[config.mk]
export PLATFORM = ihp-sg13g2
export DESIGN_NAME = pipe_stage_buf_flat
export DESIGN_NICKNAME = d
export VERILOG_FILES = /design/src/rtl/pipe_stage_buf_if.sv /design/src/rtl/pipe_stage_buf.sv /design/src/flat_wrapper.sv
export SDC_FILE = /design/constraint.sdc
export NUM_CORES = 1
export LEC_CHECK = 0
export BUFFER_PORTS_ARGS = -buffer_cell sg13g2_buf_1
export CAP_MARGIN = 15
export CORE_ASPECT_RATIO = 0.75
export CORE_MARGIN = 18
export CORE_UTILIZATION = 32
export DETAILED_ROUTE_END_ITERATION = 12
export GPL_TIMING_DRIVEN = 0
export PLACE_DENSITY = 0.52
export REMOVE_ABC_BUFFERS = 1
export SETUP_SLACK_MARGIN = 0.3
export SLEW_MARGIN = 20
export SYNTH_ARGS = -nofsm -noshare
export SYNTH_HDL_FRONTEND = slang
export SYNTH_SLANG_ARGS = --single-unit
[constraint.sdc]
create_clock -name clk_in -period 1.3 [get_ports clk_in]
set_input_delay 0 -clock clk_in [delete_from_list [all_inputs] [get_ports clk_in]]
set_output_delay 0 -clock clk_in [all_outputs]
set_load 0.02 [all_outputs]
[src/rtl/pipe_stage_buf_if.sv]
// Valid/ready/data handshake bundle used on both sides of the elastic stage buffer.
// The master drives valid/data and the slave drives ready.
interface pipe_stage_buf_if #(
    parameter int unsigned DATA_W = 104
) ();
    logic              valid;
    logic              ready;
    logic [DATA_W-1:0] data;

    modport master (output valid, output data, input ready);
    modport slave  (input valid, input data, output ready);
endinterface

[src/rtl/pipe_stage_buf.sv]
// Elastic in-order pipeline stage buffer with flush, global freeze and
// starvation (bubble) instrumentation.
module pipe_stage_buf #(
    parameter int unsigned DATA_W = 104,
    parameter int unsigned DEPTH  = 2,
    parameter int unsigned CNT_W  = 16
) (
    input  logic                       clk_in,
    input  logic                       rst_in,
    input  logic                       rdy_in,
    input  logic                       flush_in,
    pipe_stage_buf_if.slave            in_if,
    pipe_stage_buf_if.master           out_if,
    output logic [$clog2(DEPTH+1)-1:0] count_out,
    output logic [CNT_W-1:0]           bubble_cnt_out
);

    localparam int unsigned PTR_W = (DEPTH > 1) ? $clog2(DEPTH) : 1;
    localparam int unsigned CW    = $clog2(DEPTH + 1);
    localparam logic [CW-1:0]    Full = CW'(DEPTH);
    localparam logic [PTR_W-1:0] Last = PTR_W'(DEPTH - 1);

    logic [DATA_W-1:0] mem_q [DEPTH];
    logic [PTR_W-1:0]  rd_ptr_q, rd_ptr_d;
    logic [PTR_W-1:0]  wr_ptr_q, wr_ptr_d;
    logic [CW-1:0]     count_q, count_d;
    logic [CNT_W-1:0]  bubble_q, bubble_d;
    logic              empty;
    logic              push;
    logic              pop;

    // in_ready deliberately ignores out_ready: a full buffer never accepts on a pop cycle.
    always_comb begin
        empty        = (count_q == '0);
        in_if.ready  = rdy_in & ~flush_in & ~rst_in & (count_q < Full);
        out_if.valid = rdy_in & ~empty;
        out_if.data  = empty ? '0 : mem_q[rd_ptr_q];
        push         = in_if.valid & rdy_in & ~flush_in & ~rst_in & (count_q < Full);
        pop          = out_if.ready & rdy_in & ~empty;
    end

    always_comb begin
        rd_ptr_d = rd_ptr_q;
        wr_ptr_d = wr_ptr_q;
        count_d  = count_q;
        bubble_d = bubble_q;
        if (flush_in) begin
            rd_ptr_d = '0;
            wr_ptr_d = '0;
            count_d  = '0;
        end else begin
            if (push) wr_ptr_d = (wr_ptr_q == Last) ? '0 : wr_ptr_q + 1'b1;
            if (pop)  rd_ptr_d = (rd_ptr_q == Last) ? '0 : rd_ptr_q + 1'b1;
            if (push && !pop) begin
                count_d = count_q + 1'b1;
            end else if (pop && !push) begin
                count_d = count_q - 1'b1;
            end
            // Downstream ready but nothing to give it; saturate rather than wrap.
            if (rdy_in && out_if.ready && empty && (bubble_q != '1)) begin
                bubble_d = bubble_q + 1'b1;
            end
        end
    end

    always_ff @(posedge clk_in or posedge rst_in) begin
        if (rst_in) begin
            rd_ptr_q <= '0;
            wr_ptr_q <= '0;
            count_q  <= '0;
            bubble_q <= '0;
        end else begin
            rd_ptr_q <= rd_ptr_d;
            wr_ptr_q <= wr_ptr_d;
            count_q  <= count_d;
            bubble_q <= bubble_d;
        end
    end

    // Payload storage needs no reset; the occupancy count gates what is visible.
    always_ff @(posedge clk_in) begin
        if (push) mem_q[wr_ptr_q] <= in_if.data;
    end

    assign count_out      = count_q;
    assign bubble_cnt_out = bubble_q;

endmodule

[src/flat_wrapper.sv]
// flat-port wrapper written by rule: the top's interface ports become plain ports
module pipe_stage_buf_flat 
#(
    parameter int unsigned DATA_W = 104,
    parameter int unsigned DEPTH  = 2,
    parameter int unsigned CNT_W  = 16
)
  (clk_in, rst_in, rdy_in, flush_in, count_out, bubble_cnt_out, in_if_valid, in_if_data, in_if_ready, out_if_valid, out_if_data, out_if_ready);
  pipe_stage_buf_if #(.DATA_W(DATA_W)) in_if_i ();
  pipe_stage_buf_if #(.DATA_W(DATA_W)) out_if_i ();
  input  logic clk_in;
  input  logic rst_in;
  input  logic rdy_in;
  input  logic flush_in;
  output logic [$clog2(DEPTH+1)-1:0] count_out;
  output logic [CNT_W-1:0] bubble_cnt_out;
  input wire logic [$bits(in_if_i.valid)-1:0] in_if_valid;
  input wire logic [$bits(in_if_i.data)-1:0] in_if_data;
  output wire logic [$bits(in_if_i.ready)-1:0] in_if_ready;
  output wire logic [$bits(out_if_i.valid)-1:0] out_if_valid;
  output wire logic [$bits(out_if_i.data)-1:0] out_if_data;
  input wire logic [$bits(out_if_i.ready)-1:0] out_if_ready;
  assign in_if_i.valid = in_if_valid;
  assign in_if_i.data = in_if_data;
  assign in_if_ready = in_if_i.ready;
  assign out_if_valid = out_if_i.valid;
  assign out_if_data = out_if_i.data;
  assign out_if_i.ready = out_if_ready;
  pipe_stage_buf #(.DATA_W(DATA_W), .DEPTH(DEPTH), .CNT_W(CNT_W)) u_core (.clk_in(clk_in), .rst_in(rst_in), .rdy_in(rdy_in), .flush_in(flush_in), .in_if(in_if_i), .out_if(out_if_i), .count_out(count_out), .bubble_cnt_out(bubble_cnt_out));
endmodule
======== After elaboration in Yosys (flattened, before gate mapping) ========
Memory sizes are Yosys's and may differ from the RTL's.
Cells that the tools add are included.
storage, ports and cells
  bits in registers ....................... 20
  input bits .............................. 110
  logic and storage cells ................. 49
  memories ................................ 1
  output and inout port bits .............. 124
  memory bits (writable) .................. 208
operators by class
  magnitude comparators ................... 1
  equality and inequality tests ........... 1
  muxes and demuxes ....................... 12
  $add $sub $neg .......................... 5
  reductions and logical operators ........ 12
  bitwise operators ....................... 13
memories
  name          depth  width  rd ports  clocked after Yosys merged registers in  wr ports  line                  text
  u_core.mem_q  2      104    1         0                                        1         pipe_stage_buf.sv:23  logic [DATA_W-1:0] mem_q [DEPTH];
operators by type and width
  cell                   number
  $mux 104               1
  $add 16x1->16 const B  1
  $ne 16x16->1 const B   1
  $and 1x1->1            10
  $mux 1                 8
  $mux 2                 3
  $logic_and 1x1->1      5
  $reduce_bool 2->1      2
  $not 1->1              3
  $reduce_bool 3->1      1
  $add 1x1->1 const B    2
  $add 2x1->2 const B    1
  $logic_not 1->1        2
  $logic_not 2->1        1
  $lt 2x2->1 const B     1
  $reduce_and 2->1       1
  $sub 2x1->2 const B    1

======== Longest topological paths before layout ========
Gate-level depths: netlist of run 1.
  depth after elaboration ................. 9
  depth in mapped cells ................... 8
  gate-level depth less buffers ........... 4

======== Worst setup path after synthesis of run 1 ========
OpenSTA, ideal clock, no wires.
  path type ............................... input-to-reg
  from .................................... in rst_in
  to ...................................... mem u_core.mem_q[1][100]
  arrival time ............................ 1.113 ns
  data required time ...................... 1.182 ns
  setup time .............................. 0.118 ns
  path slack .............................. 0.069 ns
  stages .................................. 7
  buffers on the path ..................... 3
  cells stage by stage .................... inv_1 > and3_1 > nand3_1 > buf_2 > buf_8 > buf_4 > mux2_1
on the way
  word-level cells in the longest chain between the ends .. 5
ends and longest elaborated chain
  item                          line                  text
  start: declaration            flat_wrapper.sv:12    input logic rst_in;
  $not 1->1                     pipe_stage_buf.sv:38  push = in_if.valid & rdy_in & ~flush_in & ~rst_in & (count_q < Full);
  $and 1x1->1 (2 in a row)      pipe_stage_buf.sv:38
  $mux 1                        pipe_stage_buf.sv:82  if (push) mem_q[wr_ptr_q] <= in_if.data;
  $mux 1 (implied by the code)  pipe_stage_buf.sv:82
  end: declaration              pipe_stage_buf.sv:23
No other way between the ends.

======== Worst setup path in the final report of run 1 ========
  from .................................... reg u_core.count_q[1] (netlist: u_core.count_out[1])
  to ...................................... mem u_core.mem_q[1][30]
on the way
  word-level cells in the longest chain between the ends .. 4
ends and longest elaborated chain
  item                          line                  text
  start: declaration            pipe_stage_buf.sv:26  logic [CW-1:0] count_q, count_d;
  start signal: assignment      pipe_stage_buf.sv:75  count_q <= count_d;
  $lt 2x2->1                    pipe_stage_buf.sv:38
  $and 1x1->1                   pipe_stage_buf.sv:38
  $mux 1                        pipe_stage_buf.sv:82
  $mux 1 (implied by the code)  pipe_stage_buf.sv:82
No other way between the ends.

==> results of run 1 <==
-- cells in the final DEF, fill, tap and decap left out, types with 2 or more instances in the layout --
cell / instances
a21oi_2: 95
inv_1: 5
and3_1: 3
and2_1: 6
nand2_1: 101
buf_4: 7
dfrbpq_1: 221
nand2b_2: 2
nor2b_2: 2
dfrbpq_2: 7
o21ai_1: 6
buf_2: 49
dlygate4sd3_1: 106
nor2_1: 2
buf_16: 139
tiehi: 208
a21oi_1: 17
buf_8: 116
nor2_2: 2
buf_1: 174
nand2b_1: 105
nand2_2: 11
nand4_1: 8
xor2_1: 2
nand3_1: 5
xnor2_1: 6
mux2_1: 214
inv_4: 2
-- sequential cells by signal (all words and copies together) (netlist names) --
signal	count
u_core.bubble_cnt_out	16
u_core.count_out	2
u_core.mem_q	208
u_core.rd_ptr_q	1
u_core.wr_ptr_q	1
-- kinds of logic after synthesis --
group,Yosys count
other,1
buffers and inverters,72
xor gates and xnor gates,8
AOI/OAI and AO/OA,119
muxes,214
and+or+nand+nor,256
DFF,228
-- worst min-delay path by stage --
stage                    from                  endpoint  cells after the start  slack, ps
2_1_floorplan        flush_in       u_core.count_out[0]                      1         50
3_3_place_gp   in_if_data[48]       u_core.mem_q[0][48]                      2        210
3_5_place_dp    in_if_data[4]        u_core.mem_q[0][4]                      2        200
4_1_cts          out_if_ready  u_core.bubble_cnt_out[1]                      4          4
5_1_grt          out_if_ready  u_core.bubble_cnt_out[1]                      4         70
6_report         out_if_ready  u_core.bubble_cnt_out[1]                      4         80
-- power groups by stage --
| stage | sequential, mW | combinational, mW | clock [mW] |
|---|---|---|---|
| after floorplan | 11.4 | 1.15 | 0 |
| final | 11.4 | 2.42 | 6.85 |
| after global placement | 11.4 | 1.67 | 0 |
| after global routing | 11.5 | 2.63 | 7.21 |
| after detailed placement | 11.4 | 1.54 | 0 |
| after CTS | 11.4 | 2.19 | 6.95 |
-- worst max-delay path, stage by stage, from the launching register on --
cell	delay (ps)
dfrbpq_2	200
inv_4	30
and3_1	120
nand3_1	150
buf_8	150
buf_16	90
buf_16	80
buf_16	80
buf_16	80
mux2_1	130
-- repair_timing --
action / in CTS / in global routing
gates resized for setup: 572 / 171
endpoints found under the setup margin: 332 / 333
hold buffers: 106 / 0
hold endpoints to repair: 213 / 0
pin swaps: 90 / 28
setup buffers: 68 / 46
-- layout make-up --
cell class / count / area [um^2] / area share (%)
clock buffer: 41 / 1860 / 5.607
clock inverter: 1 / 10.89 / 0.03282
inverter: 6 / 38.10 / 0.1149
multi-input combinational: 597 / 7845 / 23.65
sequential: 228 / 11180 / 33.71
tie: 208 / 1510 / 4.551
timing repair buffer: 550 / 10720 / 32.33
-- per-layer routing --
layer,vias to the layer above,part of all wire [%],global-route usage (%)
Metal3,40,46,12.42
Metal1,4524,-,-
Metal4,0,0.49,0
Metal2,3783,54,16.82
Metal5,-,0,0
-- stage by stage --
stage	utilization, %	worst slack (ps)	power [mW]
floorplan	-	-3134	12.51
CTS	52.07	96.95	20.49
finish	55.33	66.82	20.64
global route	55.33	-10.38	21.29
detailed placement	37.30	-1129	12.97
global placement	36.12	-5903	13.08
==> flow_metrics.env, run 1 <==
export IMPL_fanout_violations=0
export IMPL_yosys_warnings=1
export IMPL_wl_metal2_mm=24.36
export IMPL_cts_sinks=228
export IMPL_h_tree_depth=3
export IMPL_dieHeight_um=248.6
export IMPL_drv_slew=0
export IMPL_grt_pass1_vias=9284
export IMPL_clock_skew_ps=3.329
export IMPL_relSlewSlack_pct=90.54
export IMPL_die_x_um=319.5
export IMPL_setup_violations=0
export IMPL_finalHoldViolCount=0
export IMPL_layout_min_cycle_time_ps=1233
export IMPL_cts_buffer_depth=3
export IMPL_grt_usage_pct=7.202
export IMPL_synth_mux_area_share_pct=20.13
export IMPL_rrSetupSlack_ps=70
export IMPL_io_pins=234
export IMPL_fillers=2961
export IMPL_rows=56
export IMPL_place_area_um2=22360
export IMPL_max_freq_mhz=810.9
export IMPL_p_sw_share_pct=17.56
export IMPL_drc=0
export IMPL_internal_power_mw=17.01
export IMPL_cp_required_ps=1440
export IMPL_place_gp_congestion=0.5265
export IMPL_min_path_type="input port to flip-flop"
export IMPL_dp_cells=1369
export IMPL_power_density_nw_per_um2=622.2
export IMPL_dieArea_um2=79450
export IMPL_cts_tree="built"
export IMPL_reg2reg_from="u_core.count_out[1]"
export IMPL_fin_nets=1739
export IMPL_p_clk_share_pct=33.2
export IMPL_cp_end_kind="flip-flop"
export IMPL_synth_largest_area_cell="dfrbpq_1"
export IMPL_r2r_end="u_core.mem_q[1][30]"
export IMPL_metal4_length_um=223
export IMPL_ys_flop_type="dfrbpq_1"
export IMPL_netlist_top_cells_count="dfrbpq_1 (228), mux2_1 (214), a21oi_1 (112), nand2_1 (112), nand2b_1 (107)"
export IMPL_p_sw_mw=3.625
export IMPL_via_count=8347
export IMPL_port_buffers=233
export IMPL_root_buffer="buf_16"
export IMPL_syn_area_per_cell_um2=21.48
export IMPL_totalWireLength_mm=45.13
export IMPL_critical_path_startpoint="u_core.count_out[1]"
export IMPL_stdcell_area_um2=33170
export IMPL_drv_cap=0
export IMPL_finalSetupTns_ps=0
export IMPL_critPathCapture="u_core.mem_q[1][30]"
export IMPL_ir_drop_uv=8970
export IMPL_seq_area_frac_synth_pct=57.90
export IMPL_fin_cells=1631
export IMPL_reg2regPathDepth=9
export IMPL_combPwrFrac_pct=11.7
export IMPL_critical_path_arrival_ps=1370
export IMPL_wire_per_inst_um=27.67
export IMPL_grt_start_max_net_pins=9
export IMPL_crit_path_start_kind="flip-flop"
export IMPL_holdWs_ps=80.69
export IMPL_via_per_inst=5.118
export IMPL_syn_to_final_growth_pct=71.92
export IMPL_synthTopCellsByArea="dfrbpq_1 (58%), mux2_1 (20%), a21oi_1 (5.3%)"
export IMPL_start_util_pct=32.18
export IMPL_p_seq_share_pct=55.1
export IMPL_synth_most_common_cell="dfrbpq_1"
export IMPL_drt_iter0_markers=302
export IMPL_synth_top_area_share_pct=57.90
export IMPL_synth_xor_area_share_pct=0.6019
export IMPL_grt_overflow=0
export IMPL_fp_coreArea_um2=59950
export IMPL_yosys_area_share_simple_pct=11.24
export IMPL_final_antenna_net_count=0
export IMPL_ys_types=30
export IMPL_drive_above_1_share_pct=26.73
export IMPL_synth_comb_area_leader="multiplexers"
export IMPL_grt_pass1_wl_mm=65.89
export IMPL_postSynthCellCount=898
export IMPL_post_dp_hpwl_mm=31.17
export IMPL_tap_cells=0
export IMPL_leakagePower_nw=2071
export IMPL_worstMarginPinSlew_ps=237.2
export IMPL_path_max_fanout=8
export IMPL_worst_setup_path_type="flip-flop to flip-flop"
export IMPL_numCtsBuffers=38
export IMPL_wl_metal3_mm=20.54
export IMPL_synth_compound_area_share_pct=5.624
export IMPL_diodes=0
export IMPL_finalCritPeriodShare_pct=94.86
export IMPL_syn_area_um2=19290
export IMPL_rsz0062_at_grt="yes"
export IMPL_antenna_found_initial=0
export IMPL_ys_ff_latch=228
export IMPL_first_pass_iters=4
export IMPL_status="finished, final reports clean"
export IMPL_insertion_delay_ps=260
export IMPL_path_clk_slew_ps=30
Power figures use the tool's default switching activity.
==> run 2: changes to the inputs <==
--- a/config.mk
+++ b/config.mk
@@ -10,6 +10,7 @@
 export CORE_ASPECT_RATIO = 0.75
 export CORE_MARGIN = 18
 export CORE_UTILIZATION = 32
+export CTS_BUF_LIST = sg13g2_buf_2
 export DETAILED_ROUTE_END_ITERATION = 12
 export GPL_TIMING_DRIVEN = 0
 export PLACE_DENSITY = 0.52
==> run 2 against run 1 <==
The flow now finishes with violations (negative setup slack). Sequential cell count is the same. Worst setup slack lost 200 ps. Power shrank 19%. Utilization shrank 0.81 points. Wire length grew 2.8%. Critical path depth grew 5. Sequential share of layout area grew 0.49 points. Largest power group unchanged.
==> flow_metrics.env, run 2 (synthesized netlist as in run 1, its figures left out) <==
export IMPL_clock_skew_ps=20.90
export IMPL_first_pass_iters=4
export IMPL_worst_setup_path_type="flip-flop to flip-flop"
export IMPL_drive_above_1_share_pct=28.24
export IMPL_grt_start_max_net_pins=9
export IMPL_dieHeight_um=248.6
export IMPL_grt_usage_pct=7.348
export IMPL_antenna_found_initial=1
export IMPL_via_count=8626
export IMPL_min_path_type="input port to async pin"
export IMPL_tap_cells=0
export IMPL_dp_cells=1369
export IMPL_worst_slack_ps=-135.4
export IMPL_die_x_um=319.5
export IMPL_stdcell_area_um2=32680
export IMPL_setup_violations=180
export IMPL_insertion_delay_ps=470
export IMPL_cts_buffer_depth=3
export IMPL_metal4_length_um=373
export IMPL_layout_min_cycle_time_ps=1435
export IMPL_cp_end_kind="flip-flop"
export IMPL_grt_pass1_vias=9525
export IMPL_wl_metal3_mm=21.07
export IMPL_grt_overflow=0
export IMPL_fp_coreArea_um2=59950
export IMPL_start_util_pct=32.18
export IMPL_status="complete, but fails checks"
export IMPL_drt_iter0_markers=334
export IMPL_cts_tree="built"
export IMPL_drv_cap=0
export IMPL_diodes=0
export IMPL_crit_path_start_kind="flip-flop"
export IMPL_finalPower_mw=16.77
export IMPL_rsz0062_at_grt="yes"
export IMPL_max_freq_mhz=696.7
export IMPL_finalHoldViolCount=0
export IMPL_finalCritPeriodShare_pct=110.4
export IMPL_power_density_nw_per_um2=513.2
export IMPL_numCtsBuffers=64
export IMPL_grt_pass1_wl_mm=67.80
export IMPL_fin_cells=1707
export IMPL_critical_path_arrival_ps=1770
export IMPL_ir_drop_uv=6825
export IMPL_syn_to_final_growth_pct=69.39
export IMPL_path_clk_slew_ps=70
export IMPL_io_pins=234
export IMPL_cp_required_ps=1630
export IMPL_max_flop_register="u_core.mem_q"
export IMPL_drv_slew=0
export IMPL_dieArea_um2=79450
export IMPL_totalWireLength_mm=46.39
export IMPL_via_per_inst=5.053
export IMPL_largest_reg_flops=208
export IMPL_mostFrequentLayoutCell="dfrbpq_1"
export IMPL_final_antenna_net_count=0
export IMPL_place_area_um2=22360
export IMPL_place_gp_congestion=0.5265
export IMPL_mostFrequentLayoutCells="dfrbpq_1 (223), mux2_1 (214), tiehi (208)"
export IMPL_cts_sinks=228
export IMPL_worstMarginPinSlew_ps=235.6
export IMPL_leakagePower_nw=2062
export IMPL_post_dp_hpwl_mm=31.17
export IMPL_path_max_fanout=5
export IMPL_fin_nets=1777
export IMPL_drc=0
export IMPL_wire_per_inst_um=27.18
export IMPL_violations="negative setup slack"
export IMPL_wl_metal2_mm=24.93
export IMPL_rows=56
export IMPL_port_buffers=233
export IMPL_dp_worst_setup_slack_ps=-1129
export IMPL_relSlewSlack_pct=90.60
export IMPL_fanout_violations=0
export IMPL_h_tree_depth=3
export IMPL_root_buffer="buf_2"
## run 2: cell count changes in the layout (fill, tap and decap cells not counted), moves of 7 or more
| cell | before | now |
|---|---|---|
| a21oi_2 | 95 | 105 |
| inv_1 | 5 | 41 |
| buf_16 | 139 | 105 |
| buf_2 | 49 | 108 |
| dlygate4sd3_1 | 106 | 113 |
| a21oi_1 | 17 | 7 |
## run 2: report_power, final
group / internal [mW] / switching [mW]
sequential: 10.9 / 0.421
clock: 1.08 / 1.91
combinational: 1.49 / 0.993
## run 2: final cells by class
| type | instances | area, um^2 |
|---|---|---|
| Fill cell | 3078 | 27270 |
| Tie cell | 208 | 1510 |
| Clock inverter | 41 | 235.9 |
| Timing Repair Buffer | 562 | 11210 |
| Clock buffer | 65 | 589.7 |
| Multi-Input combinational cell | 597 | 7911 |
| Sequential cell | 228 | 11180 |
| Inverter | 6 | 45.36 |
## run 2: critical path: stages, from the launching register on
cell and delay, ps:
dfrbpq_2 220, buf_8 90, inv_8 20, nand4_1 110, buf_1 100, buf_1 60, buf_1 60, buf_1 60
buf_1 60, buf_1 60, buf_1 70, buf_2 80, buf_8 80, xor2_1 100, a221oi_1 120
## run 2: worst paths after layout
check	end	slack, ps	from	depth (start not counted)
worst min-delay path	u_core.count_out[0]	90	rst_in	4
max in group asynchronous	u_core.bubble_cnt_out[15]	860	rst_in	4
min in group clk_in	u_core.mem_q[0][45]	100	in_if_data[45]	3
worst max register to register	u_core.count_out[1]	-140	u_core.count_out[1]	14
worst min register to register	u_core.mem_q[1][36]	320	u_core.mem_q[1][36]	1
worst max-delay path	u_core.count_out[1]	-140	u_core.count_out[1]	14
## run 2: stage by stage
stage                     hold slack, ps  setup TNS [ps]  utilization (%)
after CTS                          7.733           -7895            50.35
after floorplan                    52.72         -590870                -
after detailed placement           204.0         -154560            37.30
after global placement             206.2        -1254310            36.12
final                              86.81           -6869            54.51
after global routing               4.788          -37470            54.51
## run 2: metal layers
metal,up-vias,share of wire [%],global-route usage (%)
Metal3,60,45,12.60
Metal4,2,0.80,0
Metal5,-,0.041,0
Metal1,4617,-,-
Metal2,3947,54,17.25
## run 2: timing repair
item | in CTS | in global routing
setup buffers | 62 | 57
endpoints found under the setup margin | 333 | 339
pin swaps | 104 | 31
hold buffers | 110 | 3
gates resized for setup | 594 | 185
endpoints found under the hold margin | 230 | 11
==> run 3: changes to the inputs <==
--- a/config.mk
+++ b/config.mk
@@ -15,7 +15,8 @@
 export GPL_TIMING_DRIVEN = 0
 export PLACE_DENSITY = 0.52
 export REMOVE_ABC_BUFFERS = 1
-export SETUP_SLACK_MARGIN = 0.3
+export SETUP_SLACK_MARGIN = 0.15
+export SKIP_LAST_GASP = 1
 export SLEW_MARGIN = 20
 export SYNTH_ARGS = -nofsm -noshare
 export SYNTH_HDL_FRONTEND = slang
==> run 3 against run 2 <==
The flow still finishes with violations (negative setup slack). Critical path type unchanged. Wire length increased by 0.23%. Sequential power hardly changed. Global-route usage about the same. Power decreased by 0.27%. First-iteration DRC count increased by 22%. Sequential share of layout area rose by 0.20 points. Utilization is 0.34 points lower. Clock skew down 5.0 ps. Register-to-register slack got worse by 60 ps. Clock power about the same. Via count down 0.88%. Non-clock buffer count stayed put.
==> flow_metrics.env, run 3 (synthesized netlist as in run 1, its figures left out) <==
export IMPL_status="complete, but fails checks"
export IMPL_violations="negative setup slack"
export IMPL_drv_cap=0
export IMPL_crit_top_cell="buf_1"
export IMPL_cp_end_kind="flip-flop"
export IMPL_max_flop_register="u_core.mem_q"
export IMPL_io_pins=234
export IMPL_worst_slack_ps=-200.0
export IMPL_wl_metal2_mm=25.27
export IMPL_relSlewSlack_pct=90.40
export IMPL_min_path_type="input port to flip-flop"
export IMPL_reg2reg_from="u_core.count_out[1]"
export IMPL_max_freq_mhz=666.7
export IMPL_numCtsBuffers=64
export IMPL_fin_util_pct=54.18
export IMPL_mostFrequentLayoutCells="dfrbpq_1 (225), mux2_1 (214), tiehi (208)"
export IMPL_grt_pass1_wl_mm=67.26
export IMPL_leakagePower_nw=2070
export IMPL_worstMarginPinSlew_ps=240.7
export IMPL_via_count=8550
export IMPL_grt_usage_pct=7.299
export IMPL_setup_violations=253
export IMPL_tap_cells=0
export IMPL_dp_worst_setup_slack_ps=-1129
export IMPL_layout_min_cycle_time_ps=1500
export IMPL_slowest_stage="dfrbpq_2"
export IMPL_rows=56
export IMPL_drive_above_1_share_pct=27.42
export IMPL_die_x_um=319.5
export IMPL_first_pass_iters=4
export IMPL_place_gp_congestion=0.5265
export IMPL_grt_overflow=0
export IMPL_grt_pass1_vias=9465
export IMPL_antenna_found_initial=0
export IMPL_diodes=0
export IMPL_syn_to_final_growth_pct=68.34
export IMPL_rsz0062_at_grt="yes"
export IMPL_largest_reg_flops=208
export IMPL_critical_path_startpoint="u_core.count_out[1]"
export IMPL_finalCritPeriodShare_pct=115.4
export IMPL_drc=0
export IMPL_power_density_nw_per_um2=514.9
export IMPL_drv_slew=0
export IMPL_clock_skew_ps=15.88
export IMPL_slowest_delay_ps=210
export IMPL_final_antenna_net_count=0
export IMPL_h_tree_depth=3
export IMPL_path_clk_slew_ps=60
export IMPL_mostFrequentLayoutCell="dfrbpq_1"
export IMPL_cts_buffer_depth=3
export IMPL_rrSetupSlack_ps=-200
export IMPL_worst_path_dominant_cell_family="buffers and inverters"
export IMPL_port_buffers=233
export IMPL_hold_start="in_if_data[19]"
export IMPL_start_util_pct=32.18
export IMPL_cts_sinks=228
export IMPL_wl_metal3_mm=20.91
export IMPL_insertion_delay_ps=470
export IMPL_fp_coreArea_um2=59950
export IMPL_fin_nets=1777
export IMPL_critPathBufInv=11
export IMPL_path_max_fanout=5
export IMPL_cts_tree="built"
export IMPL_totalWireLength_mm=46.50
export IMPL_holdWs_ps=103.1
export IMPL_wire_per_inst_um=27.24
export IMPL_root_buffer="buf_2"
export IMPL_drt_iter0_markers=407
export IMPL_fanout_violations=0
export IMPL_via_per_inst=5.009
export IMPL_ir_drop_uv=6446
export IMPL_path_cells="buf_8, inv_8, nand4_1, buf_1, buf_2, buf_1, buf_1, buf_1, buf_1, buf_1, buf_2, buf_8, xor2_1, a221oi_1"
export IMPL_dieHeight_um=248.6
export IMPL_finalHoldViolCount=0
export IMPL_post_dp_hpwl_mm=31.17
export IMPL_metal4_length_um=320
export IMPL_dieArea_um2=79450
export IMPL_critical_path_arrival_ps=1830
export IMPL_crit_path_start_kind="flip-flop"
export IMPL_cp_required_ps=1630
export IMPL_dr_max_layer_used="Metal5"
export IMPL_grt_start_max_net_pins=9
export IMPL_worst_setup_path_type="flip-flop to flip-flop"
run 3: cell types whose count changed in the layout (fill, tap and decap cells not counted), sizes merged:
cell         previous run  this run
buf                   514       513
dlygate4sd3           113       114
run 3: per-stage QoR:
step           std cells  area (um^2)  TNS [ps]  power (mW)
2_1_floorplan       1039        19960   -590870       12.51
3_3_place_gp        1272        21650  -1254310       13.08
3_5_place_dp        1369        22360   -154560       12.97
4_1_cts             1647        29830     -8236       16.50
5_1_grt             1707        32480    -37710       17.41
6_report            1707        32480     -8721       16.72
run 3: worst register-to-register path, stage delays in order (launching register included):
cell	delay, ps
dfrbpq_2	210
buf_8	90
inv_8	20
nand4_1	150
buf_1	120
buf_2	70
buf_1	60
buf_1	60
buf_1	60
buf_1	60
buf_1	70
buf_2	80
buf_8	80
xor2_1	110
a221oi_1	130
run 3: final timing paths:
check                      cells after the start                  endpoint
min in group asynchronous                      4       u_core.count_out[0]
setup reg to reg                              14       u_core.count_out[1]
hold / removal                                 3       u_core.mem_q[0][19]
hold reg to reg                                1       u_core.mem_q[1][36]
max in group asynchronous                      4  u_core.bubble_cnt_out[0]
setup / recovery                              14       u_core.count_out[1]
run 3: what timing repair did:
item                                    4_1_cts  5_1_grt
hold buffers                                111        3
pin swaps                                   101       32
setup buffers                                61       57
endpoints found under the setup margin      322      332
hold endpoints to repair                    229       11
cloned                                        0        0
gates resized for setup                     570      180
run 3: power breakdown:
part	total [mW]	internal [mW]	switching, mW
logic	2.45	1.47	0.982
registers	11.3	10.9	0.416
clock network	2.99	1.08	1.91
total	16.7	13.4	3.31
run 3: area by class of cell:
| type | instances | area, um^2 |
|---|---|---|
| clock buffers | 65 | 589.7 |
| clock inverters | 41 | 235.9 |
| fillers | 3085 | 27470 |
| inverters | 6 | 45.36 |
| multi-input cells | 597 | 7893 |
| flip-flops and latches | 228 | 11170 |
| tie cells | 208 | 1510 |
| repair buffers | 562 | 11030 |
run 3: layer usage:
metal   GRT usage (%)  vias up
Metal5              0        -
Metal4              0        2
Metal3          12.51       62
Metal2          17.15     3870
Metal1              -     4616
